[src/rtl/rv32i_types.sv]
// Shared RV32I datapath types: common data bus record and CDB source indices.
package rv32i_types;

  localparam int unsigned CDB_ROB_IDX_WIDTH = 5;
  localparam int unsigned CDB_NUM_FU        = 3;
  localparam int unsigned CDB_FIFO_DEPTH    = 2;

  localparam int unsigned FU_ALU    = 0;
  localparam int unsigned FU_MULDIV = 1;
  localparam int unsigned FU_LSU    = 2;

  typedef struct packed {
    logic                         valid;
    logic [31:0]                  data;
    logic [4:0]                   rd_addr;
    logic [CDB_ROB_IDX_WIDTH-1:0] rob_idx;
  } cdb;

endpackage

[src/rtl/cdb_result_fifo.sv]
// Small per-source result FIFO with wrap-bit pointers and a synchronous flush.
module cdb_result_fifo #(
  parameter int unsigned WIDTH = 1,
  parameter int unsigned DEPTH = 2
) (
  input  logic             clk,
  input  logic             rst,
  input  logic             flush,
  input  logic             push,
  input  logic [WIDTH-1:0] din,
  input  logic             pop,
  output logic [WIDTH-1:0] dout,
  output logic             full,
  output logic             empty
);

  localparam int unsigned PtrWidth = $clog2(DEPTH) + 1;

  logic [PtrWidth-1:0] wr_ptr_q, rd_ptr_q;
  logic [WIDTH-1:0]    mem_q [DEPTH];
  logic                do_push, do_pop;

  // Extra MSB distinguishes full from empty when the index bits match.
  assign full    = (wr_ptr_q ^ rd_ptr_q) == {1'b1, {(PtrWidth-1){1'b0}}};
  assign empty   = (wr_ptr_q == rd_ptr_q);
  assign do_push = push & ~full & ~flush;
  assign do_pop  = pop & ~empty & ~flush;
  assign dout    = mem_q[rd_ptr_q[PtrWidth-2:0]];

  always_ff @(posedge clk or posedge rst) begin
    if (rst) begin
      wr_ptr_q <= '0;
      rd_ptr_q <= '0;
    end else if (flush) begin
      wr_ptr_q <= '0;
      rd_ptr_q <= '0;
    end else begin
      if (do_push) wr_ptr_q <= wr_ptr_q + 1'b1;
      if (do_pop)  rd_ptr_q <= rd_ptr_q + 1'b1;
    end
  end

  always_ff @(posedge clk) begin
    if (do_push) mem_q[wr_ptr_q[PtrWidth-2:0]] <= din;
  end

endmodule

[src/rtl/cdb_arbiter.sv]
// CDB transmit side: buffers functional-unit results and broadcasts one per cycle,
// round-robin across sources, on a registered bus.
module cdb_arbiter
  import rv32i_types::*;
#(
  parameter int unsigned NUM_FU     = CDB_NUM_FU,
  parameter int unsigned FIFO_DEPTH = CDB_FIFO_DEPTH
) (
  input  logic              clk,
  input  logic              rst,
  input  logic              flush,
  input  logic [NUM_FU-1:0] fu_valid,
  output logic [NUM_FU-1:0] fu_ready,
  input  cdb                fu_result [NUM_FU],
  output cdb                cdbus
);

  localparam int unsigned RrWidth = (NUM_FU > 1) ? $clog2(NUM_FU) : 1;

  logic [RrWidth-1:0] rr_ptr_q, rr_ptr_d, grant_idx;
  logic               grant_valid;
  logic [NUM_FU-1:0]  fifo_full, fifo_empty, fifo_push, fifo_pop;
  cdb                 fifo_head [NUM_FU];
  cdb                 cdbus_d, cdbus_q;

  // Ready deliberately ignores a same-cycle pop to keep it off the arbiter path.
  assign fu_ready  = ~fifo_full & {NUM_FU{~flush}};
  assign fifo_push = fu_valid & fu_ready;

  for (genvar i = 0; i < NUM_FU; i++) begin : g_fifo
    cdb_result_fifo #(
      .WIDTH ($bits(cdb)),
      .DEPTH (FIFO_DEPTH)
    ) u_fifo (
      .clk   (clk),
      .rst   (rst),
      .flush (flush),
      .push  (fifo_push[i]),
      .din   (fu_result[i]),
      .pop   (fifo_pop[i]),
      .dout  (fifo_head[i]),
      .full  (fifo_full[i]),
      .empty (fifo_empty[i])
    );
  end

  always_comb begin
    int unsigned idx;
    idx         = 0;
    grant_valid = 1'b0;
    grant_idx   = '0;
    for (int unsigned k = 0; k < NUM_FU; k++) begin
      idx = (32'(rr_ptr_q) + k) % NUM_FU;
      if (!grant_valid && !fifo_empty[idx]) begin
        grant_valid = 1'b1;
        grant_idx   = RrWidth'(idx);
      end
    end
  end

  always_comb begin
    fifo_pop = '0;
    cdbus_d  = '0;
    rr_ptr_d = rr_ptr_q;
    if (flush) begin
      rr_ptr_d = '0;
    end else if (grant_valid) begin
      fifo_pop[grant_idx] = 1'b1;
      cdbus_d             = fifo_head[grant_idx];
      cdbus_d.valid       = 1'b1;
      rr_ptr_d            = (grant_idx == RrWidth'(NUM_FU - 1)) ? '0 : grant_idx + 1'b1;
    end
  end

  always_ff @(posedge clk or posedge rst) begin
    if (rst) begin
      rr_ptr_q <= '0;
      cdbus_q  <= '0;
    end else begin
      rr_ptr_q <= rr_ptr_d;
      cdbus_q  <= cdbus_d;
    end
  end

  assign cdbus = cdbus_q;

endmodule

[config.mk]
export PLATFORM = asap7
export DESIGN_NAME = cdb_arbiter
export DESIGN_NICKNAME = d
export VERILOG_FILES = /design/src/rtl/rv32i_types.sv /design/src/rtl/cdb_result_fifo.sv /design/src/rtl/cdb_arbiter.sv
export SDC_FILE = /design/constraint.sdc
export NUM_CORES = 1
export LEC_CHECK = 0
export BUFFER_PORTS_ARGS = -buffer_cell BUFx2_ASAP7_75t_R
export CAP_MARGIN = 10
export CORE_ASPECT_RATIO = 0.75
export CORE_MARGIN = 1.5
export CORE_UTILIZATION = 43
export CORNER = BC
export CTS_CLUSTER_DIAMETER = 10
export DETAILED_ROUTE_END_ITERATION = 7
export PLACE_DENSITY = 0.7
export SLEW_MARGIN = 20
export SYNTH_ARGS = -nofsm -noshare
export SYNTH_HDL_FRONTEND = slang
export SYNTH_HIERARCHICAL = 1
export SYNTH_MINIMUM_KEEP_SIZE = 0
export SYNTH_SLANG_ARGS = --single-unit
[constraint.sdc]
# times in ps, capacitances in fF
create_clock -name clk -period 570 [get_ports clk]
set_clock_uncertainty 5 [all_clocks]
set_input_delay 85.5 -clock clk [delete_from_list [all_inputs] [get_ports clk]]
set_output_delay 85.5 -clock clk [all_outputs]
set_load 10 [all_outputs]
==> impl_summary.txt, run 1 <==
----------------------------------------------------
[Global routing]
  Global-route wire length before repair ... 7410 microns
  Busiest layer in global routing ... M2
  M4 track utilization from global routing ... 1.84%
  GRT Total Usage ... 8.81%
  Global routing usage on M2 ... 20.5%
  Routing usage on M3 ... 17.6%
  Pin count of the biggest net entering global routing ... 90
  Via count of the first global-routing pass ... 13,400
  Final global-route overflow total ... 0

[Timing]
  Fin crit period ... 368 ps
  Share of the clock period used by the worst path after layout ... 64.6%
  Maximum frequency from static timing analysis ... 2.72 GHz
  Final number of max-transition violations ... 0
  Worst-case hold slack ... 22.2 ps
  RSZ-0062 raised after global routing ... no
  Fin Setup TNS ... 0 ps
  Final-report hold violation count ... 0
  Total setup violations reported at the end of the flow ... 0
  Headroom to the max-slew limit ... 24.3%
  Least-Margin Pin Slew ... 242 ps

[Power and ir drop]
  Ratio of total power to cell area ... 14,000 nW/um^2
  P_sw ... 1.11 mW
  Part of the power in registers ... 41.9%
  Pleak ... 129 nW
  Share of total power in combinational logic ... 40.1%
  Switching Fraction ... 33.9%
  Internal cell power ... 2.16 mW
  Worst supply voltage drop on vdd ... 4.21 mV
  Share of total power in the clock network ... 18.0%

[Worst setup path]
  CP cell instances ... XNOR2x2 > AND2x2 > OA21x2 > OAI21x1 > BUFx3 > AO21x1 > AO22x2
  Critical path's slowest cell ... OAI21x1_ASAP7_75t_R
  Critical Path Source Type ... flop
  Peak fanout along the critical path ... 44
  Critical path required time ... 617 ps
  Capturing element type of the critical path ... flop
  Arrival time at the worst endpoint ... 415 ps
  Max incr delay on CP ... 80 ps
  Critical path start-end classification ... reg2reg

[Drt]
  Total number of vias ... 14,700
  Number of detailed-routing iterations run before antenna repair ... 4
  DR vias/cell ... 7.52
  Avg WL per Cell ... 2.52 microns
  Number of DRC markers after the initial detailed-route iteration ... 352
  Post-Route WL ... 4920 microns
  Count of nets left with antenna violations after detail routing ... 0
  Number of remaining DRC errors ... 0

[Layout]
  Number of nets in the layout ... 1,897
  Fill cell count ... 2,514
  Layout Area Growth over Synthesis ... 7.00%
  Diodes inserted ... 0
  Share of final-layout standard cells stronger than drive strength 1 ... 38.1%
  Utilization after layout ... 46.9%

[Min path]
  Worst Hold Class ... in2async

[Clock tree]
  Number of gates resized after CTS ... 0
  Max clock buf depth ... 3
  Htree depth ... 1
  Root buffer selected by CTS ... BUFx8_ASAP7_75t_R
  Sink Count ... 309
  Hold_buf cts ... 0
  CTS tree ... built
  Setup bufs post-CTS ... 0
  CTS clock-pin slew for the worst setup and hold paths ... 15 ps
  Source-to-sink clock delay at the later pin of the worst-skew pair ... 66 ps
  Number of buffers inserted during clock tree synthesis ... 17

[Floorplanning]
  Number of rows in the core area ... 71
  Core box area ... 498 sq um
  Vertical die dimension ... 22.5 microns
  DIE WIDTH ... 29.0 microns
  Initial Util ... 43.8%
  Overall die area ... 653 sq um
  Num ports ... 181

[Placed design]
  Port bufs ... 177
  HPWL Detailed ... 3340 microns
  Routability congestion estimate ... 0.549

[Synth]
  Gate count after technology mapping ... 1,634
  Yosys Warn Count ... 35
  Summed instance area of the synthesized netlist ... 218 sq um
  Syn Area/Cell ... 0.133 sq um

[Flow run]
  Number of max-cap violations ... 0

[Outcome]
  Run status ... completed

----------------------------------------------------
-- area by class of cell --
type / count / area, sq um / share of cell area [%]
inverters: 202 / 8.95 / 3.84
repair buffers: 193 / 14.5 / 6.23
clock buffers: 23 / 5.92 / 2.54
flip-flops and latches: 309 / 95.1 / 40.8
multi-input cells: 982 / 100 / 43.0
well taps: 178 / 5.19 / 2.22
clock inverters: 6 / 0.714 / 0.306
tie cells: 57 / 2.49 / 1.07
-- worst paths after layout --
kind                                                          start                                  endpoint  slack, ps  depth (start not counted)
max in group asynchronous                                       rst                       cdbus[12]$_DFF_PP0_        435                          3
max                        g_fifo[2].u_fifo/wr_ptr_q[0]$_DFFE_PP0P_                       cdbus[40]$_DFF_PP0_        202                          7
min                                                             rst  g_fifo[0].u_fifo/wr_ptr_q[0]$_DFFE_PP0P_         22                          2
min reg2reg                  g_fifo[1].u_fifo/mem_q[1][4]$_DFFE_PP_    g_fifo[1].u_fifo/mem_q[1][4]$_DFFE_PP_         40                          2
min in group clk                                      fu_result[25]   g_fifo[2].u_fifo/mem_q[0][25]$_DFFE_PP_         28                          2
max reg2reg                g_fifo[2].u_fifo/wr_ptr_q[0]$_DFFE_PP0P_                       cdbus[40]$_DFF_PP0_        202                          7
-- routing by layer --
| layer | wire length [microns] | part of all wire (%) | up-vias |
|---|---|---|---|
| M7 | 0 | 0 | - |
| M6 | 0 | 0 | 2 |
| M5 | 291 | 5.9 | 4 |
| M4 | 401 | 8.2 | 138 |
| M3 | 2360 | 48 | 770 |
| M2 | 1870 | 38 | 8062 |
| M1 | - | - | 5694 |
-- sequential cells by signal, summed over array words and instances (netlist names) --
signal / cells
cdbus: 43
g_fifo.u_fifo/rd_ptr_q: 6
g_fifo.u_fifo/mem_q: 252
rr_ptr_q: 2
g_fifo.u_fifo/wr_ptr_q: 6
-- cells in the final DEF, fill, tap and decap left out, drive strengths merged, types with 55 or more instances in the layout --
| cell | n |
|---|---|
| AND3 | 137 |
| AO21 | 297 |
| AOI21 | 124 |
| BUF | 216 |
| DFFASRHQN | 57 |
| DFFHQN | 252 |
| INV | 207 |
| NAND2 | 139 |
| OA21 | 131 |
| OA211 | 55 |
| TIEHI | 57 |
-- power by group through the flow --
| stage | combinational, mW | sequential [mW] | clock, mW |
|---|---|---|---|
| 2_1_floorplan | 1.17 | 1.38 | 0 |
| 3_3_place_gp | 1.29 | 1.39 | 0 |
| 3_5_place_dp | 1.31 | 1.39 | 0 |
| 4_1_cts | 1.31 | 1.37 | 0.595 |
| 5_1_grt | 1.37 | 1.38 | 0.616 |
| 6_report | 1.31 | 1.37 | 0.588 |
-- worst max-delay path: cells and delay by family, from the launching register on --
| family | cells | cell delay [ps] |
|---|---|---|
| xor gates and xnor gates | 1 | 32 |
| AOI/OAI and AO/OA | 4 | 172 |
| buffers and inverters | 1 | 43 |
| DFF | 1 | 65 |
| and+or+nand+nor | 1 | 20 |
-- stage by stage --
step	cell area, sq um	std cells	total power [mW]	setup WS [ps]
2_1_floorplan	220	1687	2.55	291
3_3_place_gp	227	1921	2.68	196
3_5_place_dp	227	1921	2.70	196
4_1_cts	233	1950	3.28	205
5_1_grt	233	1950	3.36	193
6_report	233	1950	3.26	202
Power figures use the tool's default switching activity.
==> run 2, diff against run 1 <==
- clock period: 570 -> 380 ps (I/O delays scaled with it)
==> run 2 against run 1 <==
Power is 52% higher. Sequential power is 50% higher. First-iteration DRC count is 2.8% lower. Fmax is 16% higher. Clock power is 59% higher. Cell count is 6.1% higher. Clock-buffer cell count is 1 higher. Largest power group unchanged.
==> impl_summary.txt, run 2 (synthesis gave the netlist of run 1 again) <==
----------------------------------------------------
[Layout]
  Number of flip-flops under the largest register name ... 252 (unchanged)
  Commonest cells after routing, fill and taps aside ... BUFx2_ASAP7_75t_R (286), DFFHQNx1_ASAP7_75t_R (252), INVx1_ASAP7_75t_R (199)
  Number of nets in the layout ... 2,015 (+6.2%)
  Layout Area Growth over Synthesis ... 11.3%
  Fill cell count ... 2,601 (+3.5%)
  Final std cells w/o fill ... 2,069 (+6.1%)
  Share of final-layout standard cells stronger than drive strength 1 ... 41.9% (+3.8 points)
  Most common cell after layout, fill and taps aside ... BUFx2_ASAP7_75t_R
  Diodes inserted ... 0 (unchanged)

[Drt]
  Number of DRC markers after the initial detailed-route iteration ... 342 (-2.8%)
  Post-Route WL ... 4960 microns (+0.85%)
  Avg WL per Cell ... 2.40 microns (-4.9%)
  Number of remaining DRC errors ... 0 (unchanged)
  Number of detailed-routing iterations run before antenna repair ... 4 (unchanged)
  Total number of vias ... 15,300 (+4.3%)
  DR vias/cell ... 7.40 (-1.7%)
  M3 WL ... 2450 microns (+4.1%)
  Routed length on M2 ... 1890 microns (+1.6%)
  WL M4 ... 422 microns (+5.2%)
  Count of nets left with antenna violations after detail routing ... 0 (unchanged)

[Global routing]
  Via count of the first global-routing pass ... 14,600 (+8.4%)
  Final global-route overflow total ... 0 (unchanged)
  Pin count of the biggest net entering global routing ... 90 (unchanged)
  GRT Total Usage ... 8.90% (+0.096 points)
  Global-route wire length before repair ... 7550 microns (+2.0%)

[Power and ir drop]
  Ratio of total power to cell area ... 20,500 nW/um^2 (+47%)
  Worst supply voltage drop on vdd ... 6.98 mV (+66%)
  Pleak ... 136 nW (+5.6%)

[Clock tree]
  Source-to-sink clock delay at the later pin of the worst-skew pair ... 69 ps (+3 ps)
  Max clock buf depth ... 3 (unchanged)
  Sink Count ... 309 (unchanged)
  CTS tree ... built
  Root buffer selected by CTS ... BUFx8_ASAP7_75t_R
  Number of gates resized after CTS ... 0 (unchanged)
  CTS clock-pin slew for the worst setup and hold paths ... 16 ps (+2 ps)
  Number of buffers inserted during clock tree synthesis ... 17 (unchanged)
  Htree depth ... 1 (unchanged)

[Worst setup path]
  Cell depth of the worst setup path ... 7 (unchanged)
  Capturing element type of the critical path ... flop
  Peak fanout along the critical path ... 41 (-6.8%)
  Worst path buffer plus inverter count ... 0 (-1)
  Capture point of the worst reg-to-reg path ... g_fifo[0].u_fifo/mem_q[0][14]$_DFFE_PP_
  Arrival time at the worst endpoint ... 370 ps (-46 ps)
  Critical path's slowest cell ... DFFASRHQNx1_ASAP7_75t_R
  CP Launch Point ... g_fifo[0].u_fifo/wr_ptr_q[0]$_DFFE_PP0P_
  Category of cells accounting for the largest share of critical-path delay ... simple AND/OR/NAND/NOR gates
  Logic depth of the worst register-to-register path ... 7 (unchanged)
  Critical path start-end classification ... reg2reg
  Critical path required time ... 431 ps (-186 ps)
  Capturing instance or port of the critical path ... g_fifo[0].u_fifo/mem_q[0][14]$_DFFE_PP_
  Register-to-register path setup slack ... 62 ps (-140 ps)
  CP cell instances ... XNOR2x2 > AND2x2 > NOR2x1 > AND2x2 > AND3x2 > AND2x4 > AO21x2
  Critical path's most frequent cell ... AND2x2_ASAP7_75t_R
  Max incr delay on CP ... 66 ps (-13 ps)
  RR Startpoint ... g_fifo[0].u_fifo/wr_ptr_q[0]$_DFFE_PP0P_
  Critical Path Source Type ... flop

[Floorplanning]
  Core box area ... 498 sq um (unchanged)
  DIE WIDTH ... 29.0 microns (unchanged)
  Initial Util ... 43.8% (unchanged)
  Number of rows in the core area ... 71 (unchanged)
  Num ports ... 181 (unchanged)
  Overall die area ... 653 sq um (unchanged)
  Vertical die dimension ... 22.5 microns (unchanged)

[Placed design]
  HPWL Detailed ... 3420 microns (+2.5%)
  Routability congestion estimate ... 0.554 (+0.80%)
  Port bufs ... 177 (unchanged)
  Cell Count Post-Placement ... 1,931 (+0.52%)

[Timing]
  Final number of max-transition violations ... 0 (unchanged)
  Total setup violations reported at the end of the flow ... 0 (unchanged)
  Fin crit period ... 318 ps (-49.7 ps)
  Share of the clock period used by the worst path after layout ... 83.8% (+19 points)
  Fin Setup TNS ... 0 ps (unchanged)
  Maximum frequency from static timing analysis ... 3.14 GHz (+16%)
  RSZ-0062 raised after global routing ... no
  Final-report hold violation count ... 0 (unchanged)
  Headroom to the max-slew limit ... 47.8% (+23 points)
  Least-Margin Pin Slew ... 167 ps (-75.1 ps)

[Min path]
  Worst Hold Class ... in2reg

[Flow run]
  Number of max-cap violations ... 0 (unchanged)

[Outcome]
  Run status ... completed

----------------------------------------------------
## run 2: cell count changes in the layout (fill, tap and decap cells not counted), sizes merged
cell | before | now
BUF | 216 | 335
CKINVDC | 1 | 0
INV | 207 | 208
## run 2: layout make-up
| cell class | count | area (sq um) | share of cell area [%] |
|---|---|---|---|
| Clock inverter | 6 | 0.481 | 0.198 |
| Tie cell | 57 | 2.49 | 1.03 |
| Sequential cell | 309 | 95.1 | 39.2 |
| Multi-Input combinational cell | 982 | 100 | 41.4 |
| Clock buffer | 24 | 6.50 | 2.68 |
| Tap cell | 178 | 5.19 | 2.14 |
| Inverter | 202 | 8.95 | 3.69 |
| Timing Repair Buffer | 311 | 23.6 | 9.71 |
## run 2: power by group
group	switching [mW]	internal, mW
clock	0.443	0.491
sequential	0.227	1.83
combinational	1.00	0.984
total	1.67	3.30
## run 2: layer usage
metal | global-route usage, % | share of wire [%] | up-vias
M5 | 2.03 | 3.8 | 2
M2 | 20.8 | 38 | 8467
M7 | 0 | 0 | -
M1 | - | - | 5931
M4 | 1.90 | 8.5 | 144
M3 | 18.5 | 50 | 764
M6 | 0 | 0 | 0
## run 2: what timing repair did
item                                   4_1_cts  5_1_grt
hold buffers                               108        0
endpoints found under the hold margin      119        0
setup buffers                                0        0
setup endpoints to repair                    0        0
## run 2: how the worst min path moves through the flow
stage / endpoint / cells after the start / start / slack (ps)
floorplan: g_fifo[0].u_fifo/mem_q[1][0]$_DFFE_PP_ / 2 / g_fifo[0].u_fifo/mem_q[1][0]$_DFFE_PP_ / 38
global placement: g_fifo[0].u_fifo/mem_q[1][5]$_DFFE_PP_ / 2 / g_fifo[0].u_fifo/mem_q[1][5]$_DFFE_PP_ / 39
detailed placement: g_fifo[0].u_fifo/mem_q[1][0]$_DFFE_PP_ / 2 / g_fifo[0].u_fifo/mem_q[1][0]$_DFFE_PP_ / 39
CTS: g_fifo[0].u_fifo/mem_q[0][15]$_DFFE_PP_ / 2 / fu_result[101] / 1
global route: g_fifo[0].u_fifo/mem_q[0][19]$_DFFE_PP_ / 2 / fu_result[105] / 0.001
finish: g_fifo[0].u_fifo/mem_q[0][25]$_DFFE_PP_ / 2 / fu_result[111] / 2
## run 2: stage by stage
| stage | utilization [%] | total power, mW | instance area [sq um] | hold slack (ps) | setup WS, ps |
|---|---|---|---|---|---|
| finish | 48.7 | 4.98 | 243 | 2.46 | 61.6 |
| global route | 48.7 | 5.12 | 243 | 0.00135 | 58.9 |
| floorplan | - | 3.82 | 220 | 38.5 | 101 |
| detailed placement | 45.8 | 4.06 | 228 | 39.3 | 77.9 |
| global placement | 45.8 | 4.03 | 228 | 39.3 | 78.9 |
| CTS | 48.7 | 4.99 | 243 | 1.14 | 69.4 |
==> run 3, diff against run 2 <==
- ABC_AREA: not set -> 1
- PLACE_DENSITY: 0.7 -> 0.72
- clock period: 380 -> 270 ps (I/O delays scaled with it)
==> run 3 against run 2 <==
The run now ends with negative setup slack unresolved. Power is 81% higher. Via count grew 27%. Global-route usage is 0.54 points higher. Largest cell class unchanged. First-iteration DRC count decreased by 8.8%. Combinational power up 140%. Die area rose by 24%. Non-clock buffer count up 347. Setup slack worse by 77 ps. Largest power group is now combinational cells.
==> impl_summary.txt, run 3 <==
----------------------------------------------------
[Power and ir drop]
  Ratio of total power to cell area ... 26,500 nW/um^2 (+29%)
  Worst supply voltage drop on vdd ... 9.66 mV (+38%)
  Pleak ... 207 nW (+53%)
  Share of total power in the clock network ... 13.4% (-5.4 points)
  Internal cell power ... 5.16 mW (+56%)
  Post-layout power ... 9.00 mW (+81%)
  Share of total power in combinational logic ... 52.2% (+12 points)
  Switching Fraction ... 42.7% (+9.1 points)
  P_sw ... 3.84 mW (+130%)
  Part of the power in registers ... 34.4% (-6.9 points)

[Layout]
  Commonest cells after routing, fill and taps aside ... BUFx2_ASAP7_75t_R (490), INVx1_ASAP7_75t_R (356), NAND2x1_ASAP7_75t_R (254)
  Diodes inserted ... 0 (unchanged)
  Share of final-layout standard cells stronger than drive strength 1 ... 37.2% (-4.7 points)
  Layout Area Growth over Synthesis ... 22.8%
  Multi-input gate area ... 157 sq um (+56%)
  Register Area ... 95.1 sq um (unchanged)
  Number of flip-flops under the largest register name ... 252 (unchanged)
  Number of nets in the layout ... 2,892 (+44%)
  Fill cell count ... 3,164 (+22%)
  Most common cell after layout, fill and taps aside ... BUFx2_ASAP7_75t_R
  Final std cells w/o fill ... 2,967 (+43%)

[Worst setup path]
  Critical path required time ... 314 ps (-117 ps)
  RR Startpoint ... g_fifo[1].u_fifo/rd_ptr_q[0]$_DFFE_PP0P_
  Logic depth of the worst register-to-register path ... 13 (+6)
  Critical path's slowest cell ... DFFASRHQNx1_ASAP7_75t_R
  Capture point of the worst reg-to-reg path ... cdbus[19]$_DFF_PP0_
  Worst path buffer plus inverter count ... 3 (+3)
  Register-to-register path setup slack ... -16 ps (-77 ps)
  Critical Path Source Type ... flop
  Critical path start-end classification ... reg2reg
  Category of cells accounting for the largest share of critical-path delay ... simple AND/OR/NAND/NOR gates
  Max incr delay on CP ... 51 ps (-15 ps)
  Arrival time at the worst endpoint ... 330 ps (-40 ps)
  Peak fanout along the critical path ... 20 (-51%)
  Critical path's most frequent cell ... NAND2x1_ASAP7_75t_R
  Capturing element type of the critical path ... flop
  CP cell instances ... XOR2x2 > NOR2x2 > NAND3x1 > NAND2x1 > INVx1 > NAND2x1 > NAND3x1 > AOI21x1 > BUFx3 > BUFx12f > NAND2x1 > NAND2x1 > OAI21x1

[Drt]
  Count of nets left with antenna violations after detail routing ... 0 (unchanged)
  Number of remaining DRC errors ... 0 (unchanged)
  Avg WL per Cell ... 2.16 microns (-9.7%)
  Total number of vias ... 19,400 (+27%)
  DR vias/cell ... 6.53 (-12%)
  M3 WL ... 3160 microns (+29%)
  Number of DRC markers after the initial detailed-route iteration ... 312 (-8.8%)
  Post-Route WL ... 6420 microns (+30%)
  WL M4 ... 544 microns (+29%)
  Routed length on M2 ... 2500 microns (+32%)
  Number of detailed-routing iterations run before antenna repair ... 5 (+1)

[Timing]
  Worst-case hold slack ... 2.70 ps (+0.233 ps)
  Headroom to the max-slew limit ... 19.5% (-28 points)
  RSZ-0062 raised after global routing ... yes
  Total setup violations reported at the end of the flow ... 49 (+49)
  Final WS setup ... -15.7 ps (-77.3 ps)
  Fin Setup TNS ... -455 ps (-455 ps)
  Share of the clock period used by the worst path after layout ... 106% (+22 points)
  Least-Margin Pin Slew ... 258 ps (+90.5 ps)
  Fin crit period ... 286 ps (-32.7 ps)
  Final-report hold violation count ... 0 (unchanged)
  Maximum frequency from static timing analysis ... 3.50 GHz (+11%)
  Final number of max-transition violations ... 0 (unchanged)

[Floorplanning]
  DIE WIDTH ... 32.3 microns (+11%)
  Core box area ... 632 sq um (+27%)
  Number of rows in the core area ... 80 (+13%)
  Vertical die dimension ... 25.0 microns (+11%)
  Num ports ... 181 (unchanged)
  Overall die area ... 807 sq um (+24%)
  Initial Util ... 43.8% (about the same)

[Placed design]
  Cell Count Post-Placement ... 2,576 (+33%)
  Routability congestion estimate ... 0.588 (+6.2%)
  Port bufs ... 177 (unchanged)
  Worst setup slack before clock tree synthesis ... -27.0 ps (-105 ps)
  HPWL Detailed ... 4650 microns (+36%)

[Clock tree]
  Source-to-sink clock delay at the later pin of the worst-skew pair ... 67 ps (-2 ps)
  Htree depth ... 1 (unchanged)
  Root buffer selected by CTS ... BUFx8_ASAP7_75t_R
  Sink Count ... 309 (unchanged)
  Number of buffers inserted during clock tree synthesis ... 17 (unchanged)
  CTS tree ... built
  CTS clock-pin slew for the worst setup and hold paths ... 15 ps (about the same)
  Max clock buf depth ... 3 (unchanged)

[Global routing]
  Via count of the first global-routing pass ... 18,400 (+27%)
  Final global-route overflow total ... 0 (unchanged)
  Pin count of the biggest net entering global routing ... 87 (-3.3%)
  GRT Total Usage ... 9.44% (+0.54 points)
  Global-route wire length before repair ... 9790 microns (+30%)

[Flow run]
  Number of max-cap violations ... 0 (unchanged)

[Synth]
  Gate count after technology mapping ... 2,170 (+33%)
  Summed instance area of the synthesized netlist ... 277 sq um (+27%)
  Syn Area/Cell ... 0.128 sq um (-4.3%)
  Yosys Warn Count ... 35 (unchanged)

[Min path]
  Worst hold path stage count ... 4 (+2)
  Worst Hold Class ... in2reg
  Capture endpoint of the worst hold path ... g_fifo[0].u_fifo/mem_q[0][20]$_DFFE_PP_
  Origin of the worst min-delay path ... fu_result[106]

[Outcome]
  Run status ... finished, violations left
  Failing checks ... negative setup slack

----------------------------------------------------
run 3: how the worst max path moves through the flow:
stage | depth (start not counted) | end | start | slack, ps
3_5_place_dp | 12 | g_fifo[1].u_fifo/mem_q[1][35]$_DFFE_PP_ | g_fifo[1].u_fifo/rd_ptr_q[0]$_DFFE_PP0P_ | -27
4_1_cts | 15 | g_fifo[0].u_fifo/rd_ptr_q[1]$_DFFE_PP0P_ | g_fifo[1].u_fifo/rd_ptr_q[0]$_DFFE_PP0P_ | -14
5_1_grt | 13 | cdbus[21]$_DFF_PP0_ | g_fifo[1].u_fifo/rd_ptr_q[0]$_DFFE_PP0P_ | -26
6_report | 13 | cdbus[19]$_DFF_PP0_ | g_fifo[1].u_fifo/rd_ptr_q[0]$_DFFE_PP0P_ | -16
2_1_floorplan | 17 | g_fifo[0].u_fifo/rd_ptr_q[1]$_DFFE_PP0P_ | g_fifo[2].u_fifo/wr_ptr_q[1]$_DFFE_PP0P_ | -47
3_3_place_gp | 12 | g_fifo[1].u_fifo/mem_q[1][1]$_DFFE_PP_ | g_fifo[1].u_fifo/rd_ptr_q[0]$_DFFE_PP0P_ | -24
run 3: cell type report:
cell class                 count  share of cell area, %
sequential                   309                   28.0
tap                          201                   1.72
tie                           57                  0.733
clock inverter                 8                  0.326
inverter                     377                   4.96
clock buffer                  20                   1.56
multi-input combinational   1337                   46.1
timing repair buffer         658                   16.6
run 3: per-layer routing:
metal	part of all wire (%)	GRT usage (%)	vias up
M7	0	0	-
M6	0	0	0
M5	3.3	1.78	0
M4	8.5	1.87	154
M3	49	19.7	954
M2	39	22.4	10600
M1	-	-	7681
run 3: stage by stage:
stage | utilization [%] | cell area [sq um]
6_report | 53.8 | 340
5_1_grt | 53.8 | 340
4_1_cts | 52.9 | 334
3_5_place_dp | 48.0 | 303
3_3_place_gp | 48.0 | 303
2_1_floorplan | - | 288
run 3: worst min-delay path: cells and delay by family:
kind / cells / cell delay (ps)
buffers and inverters: 2 / 26
AND/OR/NAND/NOR: 2 / 19
run 3: timing repair:
item	in CTS	in global routing
hold endpoints to repair	264	1
gates cloned	3	5
pin swaps	9	20
endpoints found under the setup margin	136	146
hold buffers	313	1
gates resized for setup	27	22
setup buffers	5	36
run 3: power groups by stage:
stage / combinational, mW / clock [mW] / sequential [mW]
2_1_floorplan: 3.80 / 0 / 3.11
3_3_place_gp: 4.36 / 0 / 3.15
3_5_place_dp: 4.40 / 0 / 3.16
4_1_cts: 4.65 / 1.22 / 3.10
5_1_grt: 4.91 / 1.26 / 3.13
6_report: 4.70 / 1.21 / 3.10
